==> src/rtl/inst_fetch_queue.sv <==
// Instruction fetch/prefetch queue: sequential word reads into a small FIFO,
// presented to the decoder on a valid/take handshake. Optional FETCH_STATS_EN adds counters.
module inst_fetch_queue #(
  parameter int          DEPTH    = 4,
  parameter int          AW       = 16,
  parameter int          DW       = 16,
  parameter int unsigned RESET_PC = 0
) (
  input  logic                   clock,
  input  logic                   resetn,
  output logic                   mem_rd,
  output logic [AW-1:0]          mem_addr,
  input  logic [DW-1:0]          mem_rdata,
  input  logic                   flush,
  input  logic [AW-1:0]          flush_target,
  input  logic                   halt,
  output logic [DW-1:0]          ifd,
  output logic [AW-1:0]          ifd_pc,
  output logic                   ifd_valid,
  input  logic                   ifd_take,
  output logic [$clog2(DEPTH):0] q_count
`ifdef FETCH_STATS_EN
  ,
  output logic [15:0]            stat_fetches,
  output logic [15:0]            stat_flushes
`endif
);

  localparam int PW = $clog2(DEPTH);
  localparam int CW = PW + 1;
  localparam logic [CW-1:0] DEPTH_C = CW'(DEPTH);

  typedef enum logic [1:0] {S_BOOT, S_RUN, S_HOLD} state_t;

  state_t        state, next_state;
  logic [AW-1:0] pc;
  logic [AW-1:0] infl_pc;
  logic          inflight;
  logic [PW-1:0] head, tail;
  logic [CW-1:0] count;
  logic [DW-1:0] data_mem [DEPTH];
  logic [AW-1:0] pc_mem   [DEPTH];

  logic issue, push, pop;

  // NOTE: sequential state uses non-blocking '<=' so every register samples pre-edge values.
  always_ff @(posedge clock or negedge resetn) begin
    if (!resetn) state <= S_BOOT;
    else         state <= next_state;
  end

  // NOTE: combinational blocks assign a default first so no latch is inferred.
  always_comb begin
    next_state = state;
    if (flush) begin
      next_state = halt ? S_HOLD : S_RUN;
    end else begin
      case (state)
        S_BOOT, S_RUN: next_state = halt ? S_HOLD : S_RUN;
        S_HOLD:        next_state = halt ? S_HOLD : S_RUN;
        default:       next_state = S_BOOT;
      endcase
    end
  end

  // Counting the in-flight read as reserved guarantees every return has a free slot.
  always_comb begin
    issue     = (state == S_RUN) && !flush && ((count + CW'(inflight)) < DEPTH_C);
    push      = inflight && !flush;
    pop       = ifd_take && (count != '0) && !flush;
    mem_rd    = issue;
    mem_addr  = issue ? pc : '0;
    ifd_valid = (count != '0);
    ifd       = ifd_valid ? data_mem[head] : '0;
    ifd_pc    = ifd_valid ? pc_mem[head] : '0;
    q_count   = count;
  end

  always_ff @(posedge clock or negedge resetn) begin
    if (!resetn) begin
      pc       <= AW'(RESET_PC);
      infl_pc  <= '0;
      inflight <= 1'b0;
      head     <= '0;
      tail     <= '0;
      count    <= '0;
    end else if (flush) begin
      pc       <= flush_target;
      inflight <= 1'b0;
      head     <= '0;
      tail     <= '0;
      count    <= '0;
    end else begin
      inflight <= issue;
      if (issue) begin
        infl_pc <= pc;
        pc      <= pc + AW'(1);
      end
      if (push) tail <= tail + PW'(1);
      if (pop)  head <= head + PW'(1);
      case ({push, pop})
        2'b10:   count <= count + CW'(1);
        2'b01:   count <= count - CW'(1);
        default: count <= count;
      endcase
    end
  end

  // NOTE: entry storage has no reset; outputs are gated by ifd_valid so stale entries never leak.
  always_ff @(posedge clock) begin
    if (push) begin
      data_mem[tail] <= mem_rdata;
      pc_mem[tail]   <= infl_pc;
    end
  end

`ifdef FETCH_STATS_EN
  always_ff @(posedge clock or negedge resetn) begin
    if (!resetn) begin
      stat_fetches <= '0;
      stat_flushes <= '0;
    end else begin
      if (push && (stat_fetches != 16'hFFFF)) stat_fetches <= stat_fetches + 16'd1;
      if (flush && (stat_flushes != 16'hFFFF)) stat_flushes <= stat_flushes + 16'd1;
    end
  end
`endif

endmodule

==> config.mk <==
export PLATFORM = ihp-sg13g2
export DESIGN_NAME = inst_fetch_queue
export DESIGN_NICKNAME = d
export VERILOG_FILES = /design/src/rtl/inst_fetch_queue.sv
export SDC_FILE = /design/constraint.sdc
export NUM_CORES = 1
export LEC_CHECK = 0
export ABC_AREA = 0
export BUFFER_PORTS_ARGS = -buffer_cell sg13g2_buf_2
export CAP_MARGIN = 20
export CORE_MARGIN = 24
export CORE_UTILIZATION = 60
export DETAILED_ROUTE_END_ITERATION = 8
export GPL_ROUTABILITY_DRIVEN = 0
export PLACE_DENSITY = 0.84
export SETUP_SLACK_MARGIN = 0.15
export SYNTH_ARGS = -nofsm -noshare
export SYNTH_HDL_FRONTEND = slang
export SYNTH_SLANG_ARGS = --single-unit
==> constraint.sdc <==
create_clock -name clock -period 2.6 [get_ports clock]
set_input_delay 0 -clock clock [delete_from_list [all_inputs] [get_ports clock]]
set_output_delay 0 -clock clock [all_outputs]
set_load 0.05 [all_outputs]
# Word level (Yosys, flattened, before mapping)
# Memories as Yosys holds them, arrays and structs flattened.
# Index checks and enable logic that the tools add are counted.
# word_totals
ff_bits	42
latch_bits	0
mem_bits_rw	128
mem_bits_ro	0
output_inout_bits	53
elab_cells	52
n_memories	2
# mem_list
name	depth	word_bits	read_ports	rd_clocked_by_memory_dff	write_ports	line_no	text
data_mem	4	16	1	0	1	41	logic [DW-1:0] data_mem [DEPTH];
pc_mem	4	16	1	0	1	42	logic [AW-1:0] pc_mem [DEPTH];
# op_classes
addsub	6
multipliers	0
div	0
n_lt_le_gt_ge	1
n_eq_ne	4
n_shift	0
n_mux	17
n_bitwise	1
reduce_logical	14
# ops
op	count
$mux W16	5
$add A16 B1 Y16 const B	1
$mux W2	7
$pmux W3 S2	1
$reduce_bool A2 Y1	3
$reduce_bool A3 Y1	2
$logic_and A1 B1 Y1	5
$add A2 B1 Y2 const B	2
$eq A2 B1 Y1 const B	2
$eq A2 B2 Y1 const B	2
$add A3 B1 Y3	1
$add A3 B1 Y3 const B	1
$lt A3 B3 Y1 const B	1
$mux W1	3
$mux W3	1
$reduce_or A3 Y1	1
$sub A3 B1 Y3 const B	1
$logic_not A2 Y1	1
$reduce_and A2 Y1	1
$logic_not A1 Y1	1
$not A1 Y1	1

# Longest topological paths before layout
# Gate-level depths: netlist (run 1).
# depth
depth_word	6
mapped_depth	7
mapped_depth_nobuf	5

# Worst setup path after synthesis (run 1)
# No wires, ideal clock.
# synth_timing
path_kind	register to register
start	reg count[0], in the netlist q_count[0]
end	reg infl_pc[5]
setup_time_ns	0.122
arrival_ns	1.436
t_required_ns	2.478
setup_slack_ns	1.042
path_stages_with_launch	8
path_buffers	2
synth_period_minus_slack_ns	1.558
path_cell_list	dfrbpq_1 -> buf_4 -> nand3_1 -> xnor2_1 -> nand2_2 -> nor2_2 -> buf_8 -> mux2_1
# synth_between
elab_chain_cells	4
# synth_rtl
item	line_no	text
from (decl)	40	logic [CW-1:0] count;
from (signal assigned)	102	2'b10: count <= count + CW'(1);
from (signal assigned)	103	2'b01: count <= count - CW'(1);
from (signal assigned)	104	default: count <= count;
$add A3 B1 Y3	68	issue = (state == S_RUN) && !flush && ((count + CW'(inflight)) < DEPTH_C);
$lt A3 B3 Y1	68	
$logic_and A1 B1 Y1	68	
$reduce_and A2 Y1 (no source line)	-	
to (signal assigned)	96	infl_pc <= pc;
to (decl)	37	logic [AW-1:0] infl_pc;
# No other way between the ends.
# A chain may end at the register's enable or synchronous reset.

# Worst setup path in the final report (run 1)
# layout_timing
start	reg count[0], in the netlist q_count[0]
end	out mem_addr[1]
# layout_between
elab_chain_cells	4
# layout_rtl
item	line_no	text
$add A3 B1 Y3	68	
$lt A3 B3 Y1	68	
$logic_and A1 B1 Y1	68	
$mux W16	72	mem_addr = issue ? pc : '0;
to (decl)	12	output logic [AW-1:0] mem_addr,
# No other way between the ends.

==> results of run 1 <==
critical path, stage by stage (launching register included):
cell      delay [ns]
dfrbpq_1        0.25
nand3_1         0.22
xnor2_1         0.31
nand2_2         0.15
nor2_2          0.13
buf_1           0.19
and2_1          0.14
buf_2           0.15
synthesized netlist by cell type (all sizes together):
cell type	count
a21oi	2
a221oi	1
a22oi	2
and2	50
and4	2
buf	36
dfrbpq	170
inv	7
mux2	146
mux4	32
nand2	22
nand2b	3
nand3	6
nand3b	2
nand4	5
nor2	9
nor2b	2
nor3	10
nor4	4
o21ai	15
or2	1
or3	1
tiehi	1
xnor2	13
xor2	11
cell families (layout without fill, tap and decap cells):
logic type      count (synthesis)  in the layout  synth area share (%)
compound gates                 20             20                  1.34
xor+xnor                       24             24                  2.45
buf+inv                        43            245                  2.78
flops                         170            170                  58.6
mux                           178            178                  27.2
other cells                     1            128                0.0511
simple gates                  117            117                  7.52
through the flow:
step	total power, mW	instances	setup WS, ns	instance area (um2)
2_1_floorplan	4.86	680	1.04	15100
3_3_place_gp	5.06	787	0.948	16000
3_5_place_dp	5.10	787	0.867	16000
4_1_cts	7.82	882	0.721	18100
5_1_grt	8.03	882	0.528	18100
6_report	7.80	882	0.696	18100
cells in the final DEF, fill, tap and decap left out, types with 3 or more instances in the layout:
cell,synthesis,layout
mux4_1,32,32
buf_16,1,16
buf_8,3,33
nand2b_1,3,3
dlygate4sd3_1,0,36
buf_1,30,54
and2_1,50,50
buf_2,1,89
xnor2_1,13,13
nor4_1,4,4
nand4_1,5,5
inv_1,7,17
nand3_1,6,6
dfrbpq_1,170,170
xor2_1,11,11
nor2_1,8,8
mux2_1,145,145
nand2_1,21,21
tiehi,1,128
nor3_1,8,8
o21ai_1,15,15
sequential cells by signal, indices dropped and copies added, names as in the netlist:
signal and cells:
data_mem 64, pc_mem 64, infl_pc 16, pc 16, q_count 3, head 2, state 2, tail 2
inflight 1
final cells by class:
cell class	instances	share of cell area (%)
clock buffers	49	8.30
tie cells	128	5.13
multi-input cells	339	30.2
repair buffers	179	9.86
flip-flops and latches	170	46.0
inverters	7	0.210
clock inverters	10	0.300
path summary, 6_finish.rpt:
path / from / endpoint / cells after the start
setup / recovery: q_count[0]$_DFFE_PN0P_ / mem_addr[1] / 7
hold / removal: halt / state[0]$_DFF_PN0_ / 3
setup reg to reg: q_count[0]$_DFFE_PN0P_ / infl_pc[15]$_DFFE_PN0P_ / 7
hold reg to reg: pc_mem[1][14]$_DFFE_PP_ / pc_mem[1][14]$_DFFE_PP_ / 1
max in group asynchronous: resetn / infl_pc[13]$_DFFE_PN0P_ / 4
min in group asynchronous: resetn / pc[6]$_DFFE_PN0P_ / 2
repair_timing:
item                                    in CTS  in global routing
hold buffers                                36                  0
endpoints found under the setup margin       0                  0
hold endpoints to repair                    92                  0
report_power, final:
group	switching, mW	total, mW	internal [mW]
Combinational	0.375	0.873	0.497
Sequential	0.187	4.24	4.05
Clock	0.850	2.69	1.84
Total	1.41	7.80	6.38
layer usage:
layer / vias to the layer above / part of all wire (%) / global-route usage, % / routed length [um]
Metal5: - / 0 / 0 / 0
Metal4: 0 / 2.2 / 0.159 / 559
Metal2: 2371 / 55 / 20.8 / 13700
Metal1: 2673 / - / - / -
Metal3: 95 / 43 / 12.9 / 10900
==> impl_metrics.env, run 1 <==
export IMPL_status="finished with violations"
export IMPL_failed_checks="max-fanout violations"
export IMPL_tns_ns=0
export IMPL_grt_pass1_wl_um=39500
export IMPL_die_h_um=202
export IMPL_grt_pass1_vias=5595
export IMPL_endpoint_kind="output port"
export IMPL_ys_ff_latch=170
export IMPL_syn_avg_cell_area_um2=25.7
export IMPL_cts_setup_buffers=0
export IMPL_fp_row_count=40
export IMPL_tightestPinTransition_ns=0.440
export IMPL_drv_fanout=1
export IMPL_multi_input_area_um2=5480
export IMPL_final_util_pct=78.0
export IMPL_antenna_found_initial=0
export IMPL_drc=0
export IMPL_critPathArrivalTime_ns=1.90
export IMPL_fin_skew_ns=0.00530
export IMPL_max_slew_margin_rel_pct=82.4
export IMPL_path_max_fanout=8
export IMPL_viasPerCell=5.83
export IMPL_h_tree_depth=5
export IMPL_start_util_pct=61.2
export IMPL_grt_max_degree=17
export IMPL_yosysSeqAreaShare_pct=58.6
export IMPL_core_area_um2=23200
export IMPL_crit_type="flip-flop to output port"
export IMPL_timing_hold_ws_ns=0.121
export IMPL_track_usage_pct=8.24
export IMPL_die_w_um=202
export IMPL_vias=5139
export IMPL_clk_latency_ns=0.37
export IMPL_cts_tree="done"
export IMPL_n_fill_cell=834
export IMPL_overflow=0
export IMPL_max_cap_violations=0
export IMPL_root_buffer="buf_8"
export IMPL_port_buffers=89
export IMPL_areaGrowthSynthToFinish_pct=27.5
export IMPL_min_path_type="input port to flip-flop"
export IMPL_wire_per_inst_um=28.5
export IMPL_fin_crit_sh_pct=73.2
export IMPL_synth_top_area_share_pct=58.6
export IMPL_cp_required_ns=2.60
export IMPL_drt_initial_drc_count=252
export IMPL_reg2reg_slack_ns=0.79
export IMPL_ys_warn_count=1
export IMPL_vdd_ir_drop_max_uv=3790
export IMPL_cts_resized_gates=0
export IMPL_synthCells=553
export IMPL_layout_drive_gt1_share_pct=16.3
export IMPL_dp_hpwl_um=18200
export IMPL_die_area_um2=40800
export IMPL_drtAntennaViolNets=0
export IMPL_tap_cells=0
export IMPL_min_period_ns=1.90
export IMPL_cts_path_max_buffers=3
export IMPL_clock_fmax_mhz=525
export IMPL_start_kind="flip-flop"
export IMPL_p_leak_nw=470
export IMPL_slew_violations=0
export IMPL_rsz0062_at_grt="no"
export IMPL_num_nets_final=911
export IMPL_hold_viol=0
export IMPL_synthTopCellsByArea="dfrbpq_1, mux2_1, mux4_1"
export IMPL_post_synth_top_area_cell="dfrbpq_1"
export IMPL_power_density_nw_per_um2=430
export IMPL_n_antenna_cell=0
export IMPL_synth_distinct_cells=34
export IMPL_io_pins=90
export IMPL_first_pass_iters=4
export IMPL_wl_um=25100
export IMPL_setup_violations=0
export IMPL_synth_area_um2=14200
export IMPL_regArea_um2=8330
export IMPL_cts_buffers_inserted=49
export IMPL_clock_sinks=170
export IMPL_cts_clk_slew_worst_paths_ns=0.03
No activity file was read; power rests on OpenSTA's default activity.
==> inputs of run 2 (changes only) <==
--- a/config.mk
+++ b/config.mk
@@ -9,10 +9,10 @@
 export BUFFER_PORTS_ARGS = -buffer_cell sg13g2_buf_2
 export CAP_MARGIN = 20
 export CORE_MARGIN = 24
-export CORE_UTILIZATION = 60
+export CORE_UTILIZATION = 52
 export DETAILED_ROUTE_END_ITERATION = 8
 export GPL_ROUTABILITY_DRIVEN = 0
-export PLACE_DENSITY = 0.84
+export PLACE_DENSITY = 0.77
 export SETUP_SLACK_MARGIN = 0.15
 export SYNTH_ARGS = -nofsm -noshare
 export SYNTH_HDL_FRONTEND = slang
==> constraint.sdc (replaced) <==
create_clock -name clock -period 1.7 [get_ports clock]
set_input_delay 0 -clock clock [delete_from_list [all_inputs] [get_ports clock]]
set_output_delay 0 -clock clock [all_outputs]
set_load 0.05 [all_outputs]
==> impl_metrics.env, run 2 (synthesis results as in run 1) <==
export IMPL_status="finished with violations"
export IMPL_failed_checks="max-fanout violations"
export IMPL_h_tree_depth=5
export IMPL_viasPerCell=5.71
export IMPL_power_density_nw_per_um2=647
export IMPL_start_kind="flip-flop"
export IMPL_port_buffers=89
export IMPL_slew_violations=0
export IMPL_grt_pass1_vias=5723
export IMPL_clk_latency_ns=0.37
export IMPL_max_slew_margin_rel_pct=83.9
export IMPL_grt_pass1_wl_um=38900
export IMPL_overflow=0
export IMPL_total_power_mw=11.9
export IMPL_tap_cells=0
export IMPL_min_period_ns=1.50
export IMPL_first_pass_iters=4
export IMPL_die_h_um=213
export IMPL_drv_fanout=1
export IMPL_wire_per_inst_um=27.8
export IMPL_die_w_um=213
export IMPL_fp_row_count=43
export IMPL_cts_clk_slew_worst_paths_ns=0.03
export IMPL_vdd_ir_drop_max_uv=8850
export IMPL_core_area_um2=26800
export IMPL_io_pins=90
export IMPL_layout_drive_gt1_share_pct=18.4
export IMPL_drtAntennaViolNets=0
export IMPL_clock_fmax_mhz=667
export IMPL_drt_initial_drc_count=248
export IMPL_track_usage_pct=7.42
export IMPL_n_antenna_cell=0
export IMPL_max_cap_violations=0
export IMPL_hold_viol=0
export IMPL_fin_skew_ns=0.00908
export IMPL_cp_required_ns=1.70
export IMPL_antenna_found_initial=0
export IMPL_reg_top3="data_mem: 64 flops, pc_mem: 64 flops"
export IMPL_crit_type="flip-flop to output port"
export IMPL_tightestPinTransition_ns=0.405
export IMPL_vias=5159
export IMPL_cts_path_max_buffers=3
export IMPL_setup_violations=0
export IMPL_endpoint_kind="output port"
export IMPL_layout_cells_most_common_list="dfrbpq_1, mux2_1, tiehi, buf_2, buf_1"
export IMPL_die_area_um2=45500
export IMPL_n_fill_cell=1095
export IMPL_cts_tree="done"
export IMPL_wl_um=25200
export IMPL_clock_sinks=170
export IMPL_layout_commonest_cell="dfrbpq_1"
export IMPL_instances_no_fill=904
export IMPL_place_inst=788
export IMPL_dpl_cell_area_um2=16000
export IMPL_rsz0062_at_grt="yes"
export IMPL_grt_max_degree=17
export IMPL_finalInstanceArea_um2=18500
export IMPL_path_max_fanout=8
export IMPL_final_util_pct=68.8
export IMPL_cts_buffers_inserted=49
export IMPL_p_leak_nw=682
export IMPL_fin_crit_sh_pct=88.2
export IMPL_root_buffer="buf_8"
export IMPL_dp_hpwl_um=18300
export IMPL_critPathArrivalTime_ns=1.50
export IMPL_drc=0
export IMPL_min_path_type="input port to flip-flop"
export IMPL_tns_ns=0
export IMPL_start_util_pct=52.9
export IMPL_areaGrowthSynthToFinish_pct=29.9
export IMPL_num_nets_final=932
run 2: cell type report:
class                           instances  area [um2]  share of cell area [%]
Clock buffer                           50        1510                    8.19
Sequential cell                       170        8340                    45.1
Clock inverter                         10        54.4                   0.295
Inverter                                7        38.1                   0.206
Multi-Input combinational cell        339        5480                    29.7
Tie cell                              128         929                    5.03
Timing Repair Buffer                  200        2120                    11.5
run 2: metrics by stage:
stage	hold WS (ns)	worst slack [ns]
after floorplan	0.0528	0.204
after global placement	0.118	0.292
after detailed placement	0.122	0.219
after CTS	0.0390	0.136
after global routing	0.0616	0.0921
final	0.0574	0.201
run 2: final timing paths:
path                                                  end                      start  slack (ns)  cells after the start
worst max-delay path                         mem_addr[10]     q_count[0]$_DFFE_PN0P_        0.20                      8
worst min-delay path               infl_pc[5]$_DFFE_PN0P_                      flush        0.06                      4
worst max register to register     infl_pc[7]$_DFFE_PN0P_     q_count[0]$_DFFE_PN0P_        0.23                      8
worst min register to register  data_mem[3][13]$_DFFE_PP_  data_mem[3][13]$_DFFE_PP_        0.32                      1
max in group asynchronous          infl_pc[0]$_DFFE_PN0P_                     resetn        0.94                      4
min in group asynchronous          infl_pc[8]$_DFFE_PN0P_                     resetn        0.22                      2
run 2: layer usage:
layer   routed length [um]  part of all wire, %  vias to the layer above  global-route usage, %
Metal1                   -                    -                     2713                      -
Metal2               13700                   54                     2369                   18.0
Metal3               11100                   44                       77                   12.2
Metal4                 378                  1.5                        0                 0.0880
Metal5                   0                    0                        -                      0
run 2: report_power, final:
part | internal (mW) | switching (mW)
logic | 0.785 | 0.572
registers | 6.20 | 0.284
clock network | 2.81 | 1.29
total | 9.80 | 2.15
run 2: what timing repair did:
item | CTS | global route
gates resized for setup | 6 | 21
hold endpoints to repair | 94 | 0
hold buffers | 39 | 0
setup buffers | 4 | 13
endpoints found under the setup margin | 25 | 33
pin swaps | 3 | 4
run 2: worst max-delay path, cell delays in order (launching register included):
cell      delay (ns)
dfrbpq_2        0.21
nand3_1         0.12
xnor2_1         0.15
nand2_2         0.08
nor2_2          0.10
buf_2           0.11
buf_4           0.11
and2_1          0.12
buf_8           0.10
==> inputs of run 3 (changes only) <==
--- a/config.mk
+++ b/config.mk
@@ -12,7 +12,7 @@
 export CORE_UTILIZATION = 52
 export DETAILED_ROUTE_END_ITERATION = 8
 export GPL_ROUTABILITY_DRIVEN = 0
-export PLACE_DENSITY = 0.77
+export PLACE_DENSITY = 0.87
 export SETUP_SLACK_MARGIN = 0.15
 export SYNTH_ARGS = -nofsm -noshare
 export SYNTH_HDL_FRONTEND = slang
==> constraint.sdc (replaced) <==
create_clock -name clock -period 1.7 [get_ports clock]
set_input_delay 0.17 -clock clock [delete_from_list [all_inputs] [get_ports clock]]
set_output_delay 0.17 -clock clock [all_outputs]
set_load 0.05 [all_outputs]
==> impl_metrics.env, run 3 (synthesis results as in run 1) <==
export IMPL_status="finished with violations"
export IMPL_failed_checks="max-fanout violations"
export IMPL_max_slew_margin_rel_pct=88.8
export IMPL_crit_type="flip-flop to output port"
export IMPL_tightestPinTransition_ns=0.282
export IMPL_cp_required_ns=1.53
export IMPL_min_path_type="input port to async pin"
export IMPL_combPwrFrac_pct=11.8
export IMPL_vdd_ir_drop_max_uv=6050
export IMPL_finalInstanceArea_um2=18900
export IMPL_fp_row_count=43
export IMPL_internal_power_mw=9.81
export IMPL_first_pass_iters=4
export IMPL_min_period_ns=1.54
export IMPL_p_clk_share_pct=34.2
export IMPL_r2r_start="q_count[1]$_DFFE_PN0P_"
export IMPL_grt_max_degree=17
export IMPL_dp_hpwl_um=19000
export IMPL_cts_buffers_inserted=49
export IMPL_seqPwrFrac_pct=54.1
export IMPL_reg_top3="data_mem: 64 flops, pc_mem: 64 flops"
export IMPL_power_density_nw_per_um2=636
export IMPL_start_kind="flip-flop"
export IMPL_die_w_um=213
export IMPL_layout_drive_gt1_share_pct=22.6
export IMPL_wl_um=27400
export IMPL_tns_ns=0
export IMPL_clk_latency_ns=0.37
export IMPL_cts_clk_slew_worst_paths_ns=0.03
export IMPL_worst_r2r_path_depth=13
export IMPL_p_sw_share_pct=18.2
export IMPL_power_switching_mw=2.18
export IMPL_max_cap_violations=0
export IMPL_io_pins=90
export IMPL_drc=0
export IMPL_drv_fanout=1
export IMPL_grt_pass1_vias=5627
export IMPL_viasPerCell=5.78
export IMPL_clock_sinks=170
export IMPL_p_leak_nw=672
export IMPL_regArea_um2=8340
export IMPL_grt_pass1_wl_um=40700
export IMPL_track_usage_pct=7.86
export IMPL_port_buffers=89
export IMPL_die_area_um2=45500
export IMPL_rsz0062_at_grt="yes"
export IMPL_drt_initial_drc_count=235
export IMPL_endpoint_kind="output port"
export IMPL_core_area_um2=26800
export IMPL_hold_viol=0
export IMPL_clock_fmax_mhz=651
export IMPL_drtAntennaViolNets=0
export IMPL_h_tree_depth=5
export IMPL_reg2reg_slack_ns=0.18
export IMPL_wl_metal4_um=802
export IMPL_critPathArrivalTime_ns=1.37
export IMPL_slew_violations=0
export IMPL_vias=5269
export IMPL_die_h_um=213
export IMPL_antenna_found_initial=0
export IMPL_wire_per_inst_um=30.1
export IMPL_tap_cells=0
export IMPL_fin_crit_sh_pct=90.4
export IMPL_cts_tree="done"
export IMPL_total_power_mw=12.0
export IMPL_num_nets_final=940
export IMPL_fin_skew_ns=0.00703
export IMPL_start_util_pct=52.9
export IMPL_overflow=0
export IMPL_wl_metal3_um=11600
export IMPL_n_fill_cell=1047
export IMPL_layout_commonest_cell="dfrbpq_1"
export IMPL_wl_metal2_um=15000
export IMPL_dpl_cell_area_um2=16100
export IMPL_dr_max_layer_used="Metal4"
export IMPL_multi_input_area_um2=5580
export IMPL_reg2reg_to="pc[15]$_DFFE_PN0P_"
export IMPL_path_max_fanout=8
export IMPL_layout_cells_most_common_list="dfrbpq_1, mux2_1, tiehi, buf_2, buf_8"
export IMPL_n_antenna_cell=0
export IMPL_root_buffer="buf_8"
export IMPL_cts_path_max_buffers=3
export IMPL_setup_violations=0
export IMPL_areaGrowthSynthToFinish_pct=32.7
-- run 3: power by group through the flow --
stage	registers (mW)	logic (mW)	clock network [mW]
finish	6.49	1.41	4.10
global route	6.55	1.51	4.32
CTS	6.49	1.37	4.12
detailed placement	6.54	1.29	0
global placement	6.49	1.26	0
floorplan	6.41	1.03	0
-- run 3: layer usage --
layer	track usage, %	vias up
Metal1	-	2740
Metal2	19.9	2403
Metal3	12.3	126
Metal4	0.0782	0
Metal5	0	-
-- run 3: critical path, stage by stage (launching register included) --
cell,delay [ns]
dfrbpq_2,0.21
nand3_1,0.11
xnor2_1,0.14
nand2_2,0.08
nor2_2,0.13
buf_8,0.12
and2_2,0.12
buf_8,0.09
-- run 3: layout make-up --
class / instances / area share, %
clock buffers: 49 / 7.98
clock inverters: 10 / 0.289
inverters: 7 / 0.202
multi-input cells: 339 / 29.6
flip-flops and latches: 170 / 44.2
tie cells: 128 / 4.93
repair buffers: 208 / 12.8
-- run 3: stage by stage --
step	hold slack (ns)	instances	util, %	setup slack, ns
after floorplan	0.223	680	-	0.131
after global placement	0.289	793	60.0	0.269
after detailed placement	0.294	793	60.0	0.171
after CTS	0.00190	898	68.7	0.111
after global routing	0.0158	911	70.3	0.0356
final	0.0484	911	70.3	0.163
-- run 3: worst max-delay path by stage --
stage | cells after the start | endpoint | from | slack (ns)
floorplan | 5 | mem_addr[13] | q_count[0]$_DFFE_PN0P_ | 0.13
global placement | 6 | pc[15]$_DFFE_PN0P_ | pc[0]$_DFFE_PN0P_ | 0.27
detailed placement | 7 | infl_pc[14]$_DFFE_PN0P_ | inflight$_DFF_PN0_ | 0.17
CTS | 7 | mem_addr[3] | q_count[1]$_DFFE_PN0P_ | 0.11
global route | 7 | mem_addr[8] | q_count[1]$_DFFE_PN0P_ | 0.04
finish | 7 | mem_addr[8] | q_count[1]$_DFFE_PN0P_ | 0.16
-- run 3: repair_timing --
action / in CTS / in global routing
setup buffers: 14 / 12
pin swaps: 4 / 12
endpoints found under the setup margin: 50 / 70
hold endpoints to repair: 45 / 2
resized for setup: 35 / 39
hold buffers: 32 / 1
